==> src/rtl/bpu_btb.sv <==
// bpu_btb -- branch target buffer with 2-bit saturating direction counters.
//
// Looked up combinationally with the IF-stage PC. Trained by the EX stage
// when a control transfer resolves. The mispredict/recover_pc pair tells the
// pipeline interlock whether fetch must be redirected, and where to.
//
// Ports:
//   clk, rst            clock, synchronous active-high reset
//   en                  global enable; low freezes all state
//   if_pc               fetch word address (lookup)
//   pred_taken          lookup hit with counter in a taken state
//   pred_pc_new         predicted target, 0 when pred_taken is low
//   upd_*               EX-stage resolution info used for checking and training
//   flush_all           invalidate every entry
//   mispredict          redirect required for the EX-stage instruction
//   recover_pc          correct fetch address when mispredict is high
//   stat_ctl/stat_miss  saturating counts of control transfers / mispredicts
//
// Build option: define BPU_STATS_EN to implement the statistics counters;
// without it both stat outputs are tied to zero.

module bpu_btb #(
    parameter int AddrBits = 10,
    parameter int Entries  = 16
) (
    input  logic                clk,
    input  logic                rst,
    input  logic                en,
    input  logic [AddrBits-1:0] if_pc,
    output logic                pred_taken,
    output logic [AddrBits-1:0] pred_pc_new,
    input  logic                upd_valid,
    input  logic [AddrBits-1:0] upd_pc,
    input  logic [AddrBits-1:0] upd_pc_4,
    input  logic                upd_is_jump,
    input  logic                upd_is_branch,
    input  logic                upd_taken,
    input  logic [AddrBits-1:0] upd_target,
    input  logic                upd_pred_taken,
    input  logic [AddrBits-1:0] upd_pred_pc,
    input  logic                flush_all,
    output logic                mispredict,
    output logic [AddrBits-1:0] recover_pc,
    output logic [31:0]         stat_ctl,
    output logic [31:0]         stat_miss
);

    localparam int IdxBits = $clog2(Entries);
    localparam int TagBits = AddrBits - IdxBits;

    logic                valid_q  [Entries];
    logic [TagBits-1:0]  tag_q    [Entries];
    logic [AddrBits-1:0] target_q [Entries];
    logic [1:0]          ctr_q    [Entries];

    // ---------------- lookup ----------------
    logic [IdxBits-1:0] lk_idx;
    logic [TagBits-1:0] lk_tag;
    logic               lk_hit;

    assign lk_idx      = if_pc[IdxBits-1:0];
    assign lk_tag      = if_pc[AddrBits-1:IdxBits];
    assign lk_hit      = valid_q[lk_idx] && (tag_q[lk_idx] == lk_tag);
    assign pred_taken  = lk_hit && ctr_q[lk_idx][1];
    assign pred_pc_new = pred_taken ? target_q[lk_idx] : '0;

    // ---------------- resolution check ----------------
    logic ctl;
    logic act;

    assign ctl = upd_valid && (upd_is_jump || upd_is_branch);
    assign act = upd_is_jump || upd_taken;

    // A prediction on a non-control instruction (false hit) also counts,
    // because (ctl && act) is 0 there while upd_pred_taken is 1.
    assign mispredict = upd_valid &&
                        ((upd_pred_taken != (ctl && act)) ||
                         (upd_pred_taken && act && (upd_pred_pc != upd_target)));
    assign recover_pc = (ctl && act) ? upd_target : upd_pc_4;

    // ---------------- training ----------------
    logic [IdxBits-1:0]  up_idx;
    logic [TagBits-1:0]  up_tag;
    logic                up_hit;
    logic                wr_en;
    logic                wr_valid;
    logic [TagBits-1:0]  wr_tag;
    logic [AddrBits-1:0] wr_target;
    logic [1:0]          wr_ctr;

    assign up_idx = upd_pc[IdxBits-1:0];
    assign up_tag = upd_pc[AddrBits-1:IdxBits];
    assign up_hit = valid_q[up_idx] && (tag_q[up_idx] == up_tag);

    always_comb begin
        wr_en     = 1'b0;
        wr_valid  = valid_q[up_idx];
        wr_tag    = tag_q[up_idx];
        wr_target = target_q[up_idx];
        wr_ctr    = ctr_q[up_idx];
        if (upd_valid) begin
            if (ctl) begin
                if (up_hit) begin
                    wr_en = 1'b1;
                    if (upd_is_jump) begin
                        wr_ctr = 2'b11;
                    end else if (upd_taken) begin
                        wr_ctr = (ctr_q[up_idx] == 2'b11) ? 2'b11 : ctr_q[up_idx] + 2'd1;
                    end else begin
                        wr_ctr = (ctr_q[up_idx] == 2'b00) ? 2'b00 : ctr_q[up_idx] - 2'd1;
                    end
                    if (act) begin
                        wr_target = upd_target;
                    end
                end else if (act) begin
                    // Miss on a taken transfer: allocate over whatever is there.
                    wr_en     = 1'b1;
                    wr_valid  = 1'b1;
                    wr_tag    = up_tag;
                    wr_target = upd_target;
                    wr_ctr    = upd_is_jump ? 2'b11 : 2'b10;
                end
            end else if (up_hit) begin
                // Non-control instruction aliased onto an entry: drop it.
                wr_en    = 1'b1;
                wr_valid = 1'b0;
            end
        end
    end

    genvar gi;
    generate
        for (gi = 0; gi < Entries; gi++) begin : g_entry
            localparam logic [IdxBits-1:0] EntryIdx = IdxBits'(gi);
            always_ff @(posedge clk) begin
                if (rst) begin
                    valid_q[gi]  <= 1'b0;
                    tag_q[gi]    <= '0;
                    target_q[gi] <= '0;
                    ctr_q[gi]    <= 2'b00;
                end else if (en) begin
                    if (flush_all) begin
                        // Flush suppresses any same-cycle training write.
                        valid_q[gi] <= 1'b0;
                    end else if (wr_en && (up_idx == EntryIdx)) begin
                        valid_q[gi]  <= wr_valid;
                        tag_q[gi]    <= wr_tag;
                        target_q[gi] <= wr_target;
                        ctr_q[gi]    <= wr_ctr;
                    end
                end
            end
        end
    endgenerate

    // ---------------- statistics ----------------
`ifdef BPU_STATS_EN
    logic [31:0] stat_ctl_q;
    logic [31:0] stat_miss_q;

    always_ff @(posedge clk) begin
        if (rst) begin
            stat_ctl_q  <= '0;
            stat_miss_q <= '0;
        end else if (en) begin
            if (ctl && (stat_ctl_q != 32'hFFFF_FFFF)) begin
                stat_ctl_q <= stat_ctl_q + 32'd1;
            end
            if (mispredict && (stat_miss_q != 32'hFFFF_FFFF)) begin
                stat_miss_q <= stat_miss_q + 32'd1;
            end
        end
    end

    assign stat_ctl  = stat_ctl_q;
    assign stat_miss = stat_miss_q;
`else
    assign stat_ctl  = 32'd0;
    assign stat_miss = 32'd0;
`endif

endmodule
==> config.mk <==
export PLATFORM = asap7
export DESIGN_NAME = bpu_btb
export DESIGN_NICKNAME = d
export VERILOG_FILES = /design/src/rtl/bpu_btb.sv
export SDC_FILE = /design/constraint.sdc
export NUM_CORES = 1
export LEC_CHECK = 0
export BUFFER_PORTS_ARGS = -buffer_cell BUFx2_ASAP7_75t_R
export CAP_MARGIN = 5
export CORE_AREA = 0.5 0.5 26.6 26.8
export CORNER = BC
export DETAILED_ROUTE_END_ITERATION = 10
export DIE_AREA = 0 0 27.1 27.3
export PLACE_DENSITY = 0.68
export SLEW_MARGIN = 20
export SYNTH_ARGS = -nofsm -noshare
export SYNTH_HDL_FRONTEND = slang
export SYNTH_SLANG_ARGS = --single-unit
==> constraint.sdc <==
# times in ps, capacitances in fF
create_clock -name clk -period 630 [get_ports clk]
set_clock_uncertainty 10 [all_clocks]
set_input_delay 94.5 -clock clk [delete_from_list [all_inputs] [get_ports clk]]
set_output_delay 94.5 -clock clk [all_outputs]
set_load 5 [all_outputs]
==> run summary, run 1 <==
The run finished with clean final reports. The tools report the DRC violations left as 0. M3 track utilization from global routing: 0.285. The share of post-route cells with drive strength above 1 came out at 0.268. The count of buffers added on input and output ports is 80. Share of power burned in registers: 0.455. The run gives 0.314 as the global routing usage on M2. The final count of negative-setup-slack endpoints is 0. The detailed router placed 25100 vias in this run.

The number of buffers created by CTS was 17. The number of pins exceeding their max-slew limit in the final report is 0. Summed over all layers, the routed wires come to 8610 µm. The startpoint identified for the worst hold timing path is tag_q[4][4]. The run gives 304 as the number of clock sinks. The logs give 1 for the number of H-tree levels and 3700 µV for the worst-case vdd ir drop. The worst setup path is of the in -> out kind. Of all nets on the critical path, the largest fanout is 61. The cell count after synthesis came out at 2657. For the worst setup path, the data required time is 526 ps. After clock tree synthesis, the clock-pin slew on the worst setup and hold paths is 13 ps.

The area overhead of the layout relative to synthesis came out at 0.321%. For this design the top-level I/O count stands at 145. Setup repair after global routing left no endpoint under its margin. The half-perimeter wire length after detailed placement was 5490 µm. The top flip-flop cell by instance count after synthesis was DFFHQNx1_ASAP7_75t_R. The synthesized netlist contains 43 unique library cells. For the total global-route track usage, the log shows 0.134. The actual transition at the worst max-transition pin works out to 320 ps.

STA classifies the critical path startpoint as an input port. For the initial core utilization, the log shows 0.446. The total of warnings raised by yosys is 1. The tools report the clock root buffer master as BUFx8_ASAP7_75t_R.

The die covers 740 µm². The number of global-route vias before repair is 21700, and the post-route cell area is 305 µm². The tools report the M4 routing resource usage after global routing as 0.0236. The fraction of the yosys area taken by sequential cells is 0.291, and the flip-flop and latch count after synthesis is 304.

The switching power of the nets is 480 µW, and the static leakage power is 206 nW. For this block, the initial DRC count from the detailed router was 738. For this run, the post-layout net count is 2586. The tools report the end of the worst register-to-register path as tag_q[12][5].

The post-route clock period utilization came out at 0.866. The share of synthesized registers carrying an async set or reset works out to 0. The wire length on M3 was 4320 µm. The first global-routing pass estimated 12500 µm of wire. The die is 27.3 µm tall.

The tools report the type of destination of the critical path as a primary output. Summed over all nets, wire length on M4 after detailed routing comes to 1080 µm. Global routing finished with a remaining overflow of 0. The mean instance size in the synthesized netlist was 0.114 µm²; the placed standard-cell area was 298 µm². The logs give 0 for the number of failing hold endpoints at the final stage and 441 ps for the arrival time at the worst endpoint. The setup check on the worst reg-to-reg path leaves a slack of 209 ps. TritonCTS built the clock tree. Derived from the worst setup path, the maximum achievable clock frequency is 1830 MHz. In this run the power density over the cells is 5280 mW/mm². Launching point of the worst reg2reg path: tag_q[11][2].

The clock passes through at most 3 buffers. Layer carrying the most global-route usage: M2. After layout, the minimum clock period comes to 545 ps.

The internal portion of the total power is 1.13 mW. The post-CTS setup buffer count was 0. 0 antenna diodes ended up in the layout. Row generation in the floorplan step produced 97 rows. The tools report the post-route setup TNS as 0 ps. For this block, wires on M2 add up to 2930 µm.

The fraction of power spent switching nets came out at 0.298. For this run, the detailed router's first-pass iteration total came to 5. Class of the worst hold path: reg -> reg.

The destination of the worst hold path is tag_q[4][4]. The wire length per cell after detailed routing came out at 3.10 µm. The quantity of gates resized following cts is 0, and the average vias per placed instance is 9.03. The die is 27.1 µm wide. In this run the remaining antenna-violating nets after routing total 0. The tools report the fraction of power consumed by the clock network as 0.348.

The logs give 0.197 for the combinational group share of total power and 304 µm² for the netlist area before placement. The weighted congestion reported at the end of routability-driven placement is 0.630, and the fraction of the core area covered by cells at the end of the flow is 0.448. The run gives 0 as the number of hold-repair buffers added at the cts stage.

The depth of the worst hold-timing path came out at 2. Clock latency on the worst-skew pair, taken at its later pin, is 70 ps. Entering global routing, the biggest net connects 121 pins. Across the run, the number of max-cap violations was 0. The relative slew slack came out at 0.000638. Measured in cells, the most critical reg-to-reg path has a length of 10. Area inside the core boundary: 682 µm².
==> layer usage <==
metal  vias up  part of all wire
M5           6             0.031
M4         286              0.13
M6           0           0.00058
M3        2182              0.50
M7           -                 0
M1        8920                 -
M2       13700              0.34
==> power groups by stage <==
stage / clock (mW) / sequential, mW / combinational, mW
after floorplan: 0 / 0.759 / 0.282
after global placement: 0 / 0.760 / 0.309
after detailed placement: 0 / 0.760 / 0.310
after CTS: 0.558 / 0.736 / 0.311
after global routing: 0.578 / 0.733 / 0.324
final: 0.561 / 0.734 / 0.317
==> critical path, stage by stage <==
cell                 delay, ps
BUFx4_ASAP7_75t_R           22
BUFx6f_ASAP7_75t_R          24
BUFx16f_ASAP7_75t_R         35
OR3x1_ASAP7_75t_R           30
AND3x1_ASAP7_75t_R          16
OR3x1_ASAP7_75t_R           23
NAND2x1_ASAP7_75t_R         10
AO21x1_ASAP7_75t_R          18
AND4x1_ASAP7_75t_R          23
AND4x1_ASAP7_75t_R          47
OA21x2_ASAP7_75t_R          24
BUFx2_ASAP7_75t_R           19
==> cells by family after synthesis <==
family          count (synthesis)  share of synthesized area
other cells                     1                   0.000144
compound gates                928                      0.328
flops                         304                      0.291
buf+inv                       539                      0.115
xor+xnor                       16                    0.00844
simple gates                  867                      0.256
fa+ha+maj                       2                   0.000863
==> through the flow <==
| stage | cells | setup WS [ps] | power [mW] | hold slack (ps) |
|---|---|---|---|---|
| after CTS | 2777 | 95.1 | 1.60 | 37.4 |
| final | 2778 | 84.7 | 1.61 | 37.2 |
| after detailed placement | 2750 | 96.8 | 1.07 | 37.1 |
| after global placement | 2750 | 103 | 1.07 | 37.0 |
| after floorplan | 2720 | 183 | 1.04 | 35.5 |
| after global routing | 2778 | 80.9 | 1.63 | 38.5 |
==> final cells by class <==
class                   count  area, µm²
fillers                  3450        377
well taps                 243       7.09
clock inverters             1     0.0729
clock buffers              26       6.60
multi-input cells        1813        181
inverters                 212       9.33
repair buffers            115       10.0
tie cells                  64       2.80
flip-flops and latches    304       88.6
==> sequential cells by signal (all words and copies together), names as in the netlist <==
signal and flops:
target_q 160, tag_q 96, ctr_q 32, valid_q 16
==> cells in the final DEF (no fill, tap or decap), types with 3 or more instances in the layout <==
master                count
DFFHQNx1_ASAP7_75t_R    304
AO21x1_ASAP7_75t_R      287
NOR2x1_ASAP7_75t_R      245
OA211x2_ASAP7_75t_R     237
OA21x2_ASAP7_75t_R      228
NAND2x1_ASAP7_75t_R     227
INVx1_ASAP7_75t_R       209
OR3x1_ASAP7_75t_R       155
AND3x1_ASAP7_75t_R      118
BUFx2_ASAP7_75t_R        80
TIELOx1_ASAP7_75t_R      64
AND4x1_ASAP7_75t_R       60
AO22x1_ASAP7_75t_R       59
OAI22x1_ASAP7_75t_R      48
AO32x1_ASAP7_75t_R       34
BUFx3_ASAP7_75t_R        26
OR4x1_ASAP7_75t_R        18
AND2x2_ASAP7_75t_R       17
BUFx16f_ASAP7_75t_R      15
OR2x2_ASAP7_75t_R        12
OAI21x1_ASAP7_75t_R      11
XOR2x2_ASAP7_75t_R       10
AOI21x1_ASAP7_75t_R       7
NAND2x2_ASAP7_75t_R       7
BUFx6f_ASAP7_75t_R        7
XNOR2x2_ASAP7_75t_R       6
AO211x2_ASAP7_75t_R       6
AO21x2_ASAP7_75t_R        3
BUFx8_ASAP7_75t_R         3
BUFx12_ASAP7_75t_R        3
==> cell usage after synthesis (10+ instances only) <==
| library cell | n | area (µm²) |
|---|---|---|
| NOR2x1_ASAP7_75t_R | 245 | 21.4 |
| OAI21x1_ASAP7_75t_R | 11 | 1.28 |
| DFFHQNx1_ASAP7_75t_R | 304 | 88.6 |
| OA211x2_ASAP7_75t_R | 237 | 27.6 |
| AND2x2_ASAP7_75t_R | 17 | 1.49 |
| BUFx2_ASAP7_75t_R | 270 | 19.7 |
| BUFx3_ASAP7_75t_R | 43 | 3.76 |
| NAND2x1_ASAP7_75t_R | 227 | 19.9 |
| AO32x1_ASAP7_75t_R | 34 | 3.97 |
| AND4x1_ASAP7_75t_R | 60 | 6.12 |
| AND3x1_ASAP7_75t_R | 119 | 10.4 |
| OA21x2_ASAP7_75t_R | 228 | 23.3 |
| OAI22x1_ASAP7_75t_R | 48 | 7.00 |
| OR4x1_ASAP7_75t_R | 18 | 1.84 |
| AO21x1_ASAP7_75t_R | 287 | 25.1 |
| OR2x2_ASAP7_75t_R | 12 | 1.05 |
| AO22x1_ASAP7_75t_R | 59 | 7.74 |
| XOR2x2_ASAP7_75t_R | 10 | 1.60 |
| BUFx6f_ASAP7_75t_R | 12 | 1.75 |
| OR3x1_ASAP7_75t_R | 155 | 13.6 |
| INVx1_ASAP7_75t_R | 210 | 9.19 |
==> how the worst max path moves through the flow <==
stage	from	end	slack, ps	depth (start not counted)
floorplan	if_pc[0]	pred_pc_new[0]	183	11
global placement	if_pc[2]	pred_pc_new[0]	103	11
detailed placement	if_pc[2]	pred_pc_new[3]	97	11
CTS	if_pc[2]	pred_pc_new[6]	95	11
global route	if_pc[2]	pred_pc_new[3]	81	11
finish	if_pc[1]	pred_pc_new[1]	85	12
Power figures use the tool's default switching activity.
==> inputs of run 2 (changes only) <==
- ABC_AREA: default -> 1
- CORE_AREA: 0.5 0.5 26.6 26.8 -> 0.5 0.5 26.3 26.5
- DIE_AREA: 0 0 27.1 27.3 -> 0 0 26.8 27
- MAX_ROUTING_LAYER: default -> M5
==> run summary, run 2 <==
The flow ran to the end, and the final reports show no timing, DRC or antenna violations. The initial core utilization was 0.444 (-0.00203). The mean instance size in the synthesized netlist came out at 0.115 µm² (+0.21%). The critical path goes through BUFx2 > INVx2 > BUFx3 > AO21x1 > OA21x2 > AO221x1 > OA211x2 > NAND3x1 > NOR3x1 > BUFx2. The largest fanout on the critical path works out to 26 (-57%). The run gives 84 (-31%) as the largest net degree at the start of global routing. For the netlist area before placement, the log shows 296 µm² (-2.5%). The total wire length after detailed routing is 7430 µm (-14%). The minimum clock period was 553 ps (+7.74 ps).

The clock latency of the later-clocked register in the worst-skew pair was 70 ps (about the same). The largest stage delay on the critical path came out at 56 ps (+9 ps). The tools report the final count of negative-setup-slack endpoints as 0 (unchanged). The highest achievable clock rate is 1810 MHz (-1.4%). The fraction of the core area covered by cells at the end of the flow is 0.453 (+0.00512). The tools report the startpoint of the tightest hold check path as target_q[7][1]. For the number of pins exceeding their max-slew limit in the final report, the log shows 0 (unchanged).

The tools report the type of element launching the critical path as an input port. Number of antenna cells inserted: 0 (unchanged). The weighted congestion reported at the end of routability-driven placement came out at 0.661 (+4.9%).

The relative slew slack was 0.255 (+0.255); the share of post-route cells with drive strength above 1 was 0.101 (-0.166). The synthesized design spends more area on one cell type than any other, namely DFFHQNx1_ASAP7_75t_R. The DRC violations left is 0 (unchanged), and the actual transition at the worst max-transition pin is 238 ps (-81.5 ps). Remaining antenna violation count: 0 (unchanged).

The max capacitance violation total is 0 (unchanged), and the gate count after technology mapping is 2585 (-2.7%). The tools report the total of warnings raised by yosys as 1 (unchanged). Fraction of the yosys area taken by sequential cells: 0.299 (+0.00748). The remaining global-route overflow is 0 (unchanged). The tools report the type of destination of the critical path as a primary output.

In this run the critical register-to-register path is launched from tag_q[1][0]. The average vias per placed instance works out to 7.77 (-14%). The DRC violation total after the first TritonRoute iteration was 413 (-44%); the number of input and output port buffers inserted was 80 (unchanged). The static leakage power came out at 183 nW (-11%). The largest registers in the layout are target_q x160, tag_q x96, ctr_q x32.

For the post-route setup TNS, the log shows 0 ps (unchanged). The overall power consumption was 1.50 mW (-6.7%). For the number of vias in the routed layout, the log shows 21700 (-13%).

The share of synthesized registers carrying an async set or reset came out at 0 (unchanged). The area growth from synthesis to layout is 1.93%. The tools report the sequential cell area as 88.6 µm² (unchanged). Leaving out fill and tap cells, the most frequent cell in the layout is NAND2x1_ASAP7_75t_R. The tree is rooted in a BUFx8_ASAP7_75t_R.

The number of buffers created by CTS was 17 (unchanged); the post-CTS setup buffer count was 0 (unchanged). The count of distinct cell types in the synthesized netlist was 40 (-7.0%). The worst-case vdd ir drop came out at 2480 µV (-33%). The tools report the number of ports placed on the die boundary as 145 (unchanged).

The most critical setup path has its startpoint at if_pc[1]. The filler cell count in the final layout came out at 3438 (-0.35%). The top flip-flop cell by instance count after synthesis is DFFHQNx1_ASAP7_75t_R. The startpoint-to-endpoint class of the critical path is in -> out. The run gives 2607 (+0.81%) as the number of nets in the finished design.

For the area inside the core boundary, the log shows 668 µm² (-2.1%). TritonCTS built the clock tree. The buffer levels on the longest clock path came out at 3 (unchanged). In this design, the critical path's most frequently occurring cell is BUFx2_ASAP7_75t_R. The width of the die came out at 26.8 µm (-1.1%).

The run gives 526 ps (about the same) as the data required time at the worst endpoint. The tools report the arrival time at the worst endpoint as 449 ps (+8 ps). Among all cell types in the netlist, the one instantiated most often is NAND2x1_ASAP7_75t_R. The run gives 19700 (-9.0%) as the number of global-route vias before repair.

The post-route clock period utilization was 0.878 (+0.0123). The number of clock sinks is 304 (unchanged). The flip-flop and latch count after synthesis came out at 304 (unchanged). The total global-route track usage came out at 0.156 (+0.0218).

Largest register by flop count: target_q. For the total number of placement rows, the log shows 96 (-1.0%). In the layout the commonest cells are NAND2x1_ASAP7_75t_R (638), AO21x1_ASAP7_75t_R (339), DFFHQNx1_ASAP7_75t_R (304).

The logs give 174 µm² (-3.9%) for the area of the multi-input gates and 724 µm² (-2.2%) for the die area. The number of failing hold endpoints at the final stage came out at 0 (unchanged). Setup repair after global routing left no endpoint under its margin.

The largest individual stage delay along the critical path comes from the cell NAND3x1_ASAP7_75t_R. The wire length per cell after detailed routing is 2.66 µm (-14%). The number of flip-flops under the largest register name came out at 160 (unchanged). Number of H-tree levels: 1 (unchanged). Sorting the synthesized cells by area gives the leading types as DFFHQNx1_ASAP7_75t_R (30%), NAND2x1_ASAP7_75t_R (19%), OAI21x1_ASAP7_75t_R (10%). The detailed-router iteration count before antenna repair came out at 4 (-1). The quantity of gates resized following cts is 0 (unchanged). The tools report the number of hold-repair buffers added at the cts stage as 0 (unchanged).

The clock transition time at the flip-flop clock pins of the worst setup and hold paths works out to 14 ps (about the same). The top cell type's share of synthesized area is 0.299 (+0.00748). Counting instances in the post-synthesis netlist gives the leading cell types as NAND2x1_ASAP7_75t_R (639), AO21x1_ASAP7_75t_R (339), DFFHQNx1_ASAP7_75t_R (304). The worst hold path belongs to the class reg -> reg. The areal power density over the cells is 4970 mW/mm² (-5.9%). The half-perimeter wire length after detailed placement is 5210 µm (-5.1%), and the overall die height is 27 µm (-1.1%). The logs give 11100 µm (-11%) for the wire length of the first global-routing pass and 25.3 ps (-11.9 ps) for the worst slack on hold paths.
run 2: cell count changes in the layout (fill, tap and decap cells not counted), moves of 70 or more:
cell                 previous run  this run
AOI21x1_ASAP7_75t_R             7        89
OR3x1_ASAP7_75t_R             155         6
AND3x1_ASAP7_75t_R            118        47
INVx1_ASAP7_75t_R             209       279
OA21x2_ASAP7_75t_R            228        32
OA211x2_ASAP7_75t_R           237         5
OAI21x1_ASAP7_75t_R            11       264
NAND2x1_ASAP7_75t_R           227       638
NOR2x1_ASAP7_75t_R            245       127
run 2: path summary, 6_finish.rpt:
check / end / slack (ps) / cells past startpoint
worst max register to register: target_q[2][3] / 239 / 13
worst min-delay path: target_q[7][1] / 25 / 1
worst max-delay path: pred_pc_new[5] / 77 / 10
worst min register to register: target_q[7][1] / 25 / 1
run 2: power breakdown:
group          internal (mW)  total, mW  switching (mW)
logic                 0.0700      0.244           0.174
clock network          0.274      0.531           0.257
registers              0.728      0.729        0.000800
total                   1.07       1.50           0.431
run 2: logic make-up (layout without fill, tap and decap cells):
logic type                after synthesis  count (layout)  synth area share
buffers and inverters                 543             450             0.116
other                                   1              64          0.000148
xor gates and xnor gates               14              14           0.00757
and+or+nand+nor                       875             875             0.268
DFF                                   304             304             0.299
AOI/OAI and AO/OA                     848             848             0.310
run 2: per-stage QoR:
step           instances  area [µm²]  worst slack [ps]
2_1_floorplan       2648         299               207
3_3_place_gp        2768         296              46.9
3_5_place_dp        2768         296              50.7
4_1_cts             2794         302              89.4
5_1_grt             2796         302              76.9
6_report            2796         302              77.0
run 2: critical path, delay by kind of cell:
kind,cells,cell delay (ps)
and+or+nand+nor,2,77
buffers and inverters,4,144
AOI/OAI and AO/OA,4,93
run 2: layout make-up:
cell class,instances,share of cell area
tie cells,64,0.00926
multi-input cells,1737,0.574
inverters,305,0.0472
well taps,241,0.0233
repair buffers,119,0.0320
clock buffers,26,0.0208
flip-flops and latches,304,0.293
run 2: layer usage:
layer  global-route usage  wire, µm
M3                  0.264      3850
M6                      -         0
M7                      -         0
M2                  0.275      2680
M5                 0.0219       228
M4                 0.0180       673
==> inputs of run 3 (changes only) <==
- ABC_AREA: 1 -> default
- CORE_AREA: 0.5 0.5 26.3 26.5 -> 0.5 0.5 26.6 26.8
- DIE_AREA: 0 0 26.8 27 -> 0 0 27.1 27.3
- SKIP_CTS_REPAIR_TIMING: default -> 1
==> run summary, run 3 (synthesis results as in run 1) <==
The run finished with clean final reports. The run gives 1 (unchanged) as the number of H-tree levels. Buffer levels on the longest clock path: 3 (unchanged). Placed standard-cell area: 298 µm² (+1.0%). Setup repair after global routing left no endpoint under its margin.

Average vias per placed instance: 8.80 (+13%). The slowest cell on the critical path was OA211x2_ASAP7_75t_R. The worst setup path is launched from an input port. The number of ports placed on the die boundary came out at 145 (unchanged). The library cell used most frequently in the layout, excluding fill and tap cells, is DFFHQNx1_ASAP7_75t_R.

The total number of placement rows was 97 (+1.0%); the clock transition time at the flip-flop clock pins of the worst setup and hold paths was 18 ps (+3 ps). The area inside the core boundary was 682 µm² (+2.1%); the depth of the worst hold-timing path was 2 (+1). The kind of cell with the highest combined delay along the critical path is compound AO/OA/AOI/OAI gates. The actual transition at the worst max-transition pin works out to 210 ps (-28.5 ps). Filler cell count in the final layout: 3377 (-1.8%).

In the layout the commonest cells are DFFHQNx1_ASAP7_75t_R (304), AO21x1_ASAP7_75t_R (287), NOR2x1_ASAP7_75t_R (245). For the highest achievable clock rate, the log shows 1790 MHz (-1.2%). The wire length of the first global-routing pass was 12400 µm (+12%); the largest fanout on the critical path was 31 (+19%).

The number of global-route vias before repair is 21300 (+8.3%). The number of flip-flops under the largest register name is 160 (unchanged). Number of buffers created by CTS: 18 (+1). The logs give 993 µm (+48%) for the M4 wire length and 0 (unchanged) for the remaining antenna violation count. The areal power density over the cells is 5420 mW/mm² (+9.0%), and the wire length per cell after detailed routing is 3.06 µm (+15%). The largest registers in the layout are target_q x160, tag_q x96, ctr_q x32. More flip-flops sit in one register than any other, and that register is target_q.

The tools report the type of destination of the critical path as a primary output. The initial core utilization was 0.446 (+0.00203); the post-route clock period utilization was 0.889 (+0.0107). The number of clock sinks came out at 304 (unchanged). The tools report the clock latency of the later-clocked register in the worst-skew pair as 71 ps (about the same). The share of post-route cells with drive strength above 1 is 0.270 (+0.169). The path class of the tightest hold or removal check is reg -> reg. The critical path goes through BUFx4 > BUFx3 > OA211x2 > OR3x1 > OA211x2 > AO21x1 > XNOR2x2 > AND4x1 > AND4x1 > OA21x2 > BUFx2. The number of vias in the routed layout is 24500 (+13%). The run gives 656 (+59%) as the DRC violation total after the first TritonRoute iteration. The width of the die is 27.1 µm (+1.1%). The tools report the fraction of the core area covered by cells at the end of the flow as 0.450 (-0.00266). The tools report the number of failing hold endpoints at the final stage as 0 (unchanged). The number of pins exceeding their max-slew limit in the final report came out at 0 (unchanged). The data required time at the worst endpoint was 526 ps (about the same); the worst-case register-to-register setup slack was 203 ps (-35 ps). The logs give 0.344 (+0.0890) for the relative slew slack and 2591 (-0.61%) for the number of nets in the finished design. Worst-case vdd ir drop: 2500 µV (+0.59%). The max capacitance violation total came out at 0 (unchanged). The tools report the detailed-router iteration count before antenna repair as 4 (unchanged). The tools report the weighted congestion reported at the end of routability-driven placement as 0.681 (+3.1%).

The critical path is of the in -> out type. TritonCTS built the clock tree. The number of input and output port buffers inserted works out to 80 (unchanged). Post-route cell area: 307 µm² (+1.5%).

The number of buffers and inverters on the critical path was 3 (-1); the largest stage delay on the critical path was 49 ps (-6 ps). The area of the multi-input gates was 181 µm² (+4.0%); the post-route setup TNS was 0 ps (unchanged). DRC violations left: 0 (unchanged).

The arrival time at the worst endpoint was 455 ps (+7 ps); the sequential cell area was 88.6 µm² (unchanged). M2 wire length: 2980 µm (+11%). The logic depth of the worst path, buffers included was 11 (+1); the die area was 740 µm² (+2.2%).

The tools report the remaining global-route overflow as 0 (unchanged). The tools report the number of antenna cells inserted as 0 (unchanged). The clock root buffer master was BUFx8_ASAP7_75t_R. The logs give 0 (unchanged) for the final count of negative-setup-slack endpoints and 8540 µm (+15%) for the total wire length after detailed routing. The overall die height works out to 27.3 µm (+1.1%).

The static leakage power came out at 207 nW (+13%). For the wire length on M3, the log shows 4390 µm (+14%). The logic depth of the worst register-to-register path was 10 (-3); the area overhead of the layout relative to synthesis was 0.872%.

The tools report the worst slack on hold paths as 37.6 ps (+12.3 ps). The minimum clock period was 560 ps (+6.73 ps). Largest net degree at the start of global routing: 101 (+20%). The total global-route track usage is 0.174 (+0.0176), and the half-perimeter wire length after detailed placement is 5410 µm (+3.8%).
## run 3: tightest hold or removal path, cell delays in order, from the launching register on
cell                  delay [ps]
DFFHQNx1_ASAP7_75t_R          40
OAI22x1_ASAP7_75t_R            8
OA21x2_ASAP7_75t_R            12
## run 3: per-stage QoR
step	instances	power (mW)	worst slack (ps)
2_1_floorplan	2720	1.04	183
3_3_place_gp	2752	1.07	89.5
3_5_place_dp	2753	1.07	84.4
4_1_cts	2784	1.65	91.9
5_1_grt	2786	1.69	65.2
6_report	2786	1.66	70.2
## run 3: area by class of cell
class	count	area share
clock inverters	2	0.000570
repair buffers	119	0.0349
tie cells	64	0.00913
inverters	212	0.0304
flip-flops and latches	304	0.289
multi-input cells	1813	0.589
well taps	243	0.0231
clock buffers	29	0.0244
## run 3: report_power, final
part	total [mW]	switching, mW	internal, mW
Combinational	0.322	0.211	0.110
Clock	0.608	0.275	0.333
Sequential	0.734	0.00295	0.731
## run 3: metal layers
layer | vias up | GRT usage | share of wire
M4 | 201 | 0.0238 | 0.12
M5 | 0 | 0.0177 | 0.021
M6 | 0 | - | 0
M3 | 1947 | 0.292 | 0.51
M1 | 8933 | - | -
M2 | 13400 | 0.311 | 0.35
M7 | - | - | 0
## run 3: final timing paths
check	endpoint	startpoint
max	pred_pc_new[7]	if_pc[1]
min	ctr_q[14][0]	ctr_q[14][0]
max reg2reg	tag_q[8][5]	tag_q[11][2]
min reg2reg	ctr_q[14][0]	ctr_q[14][0]
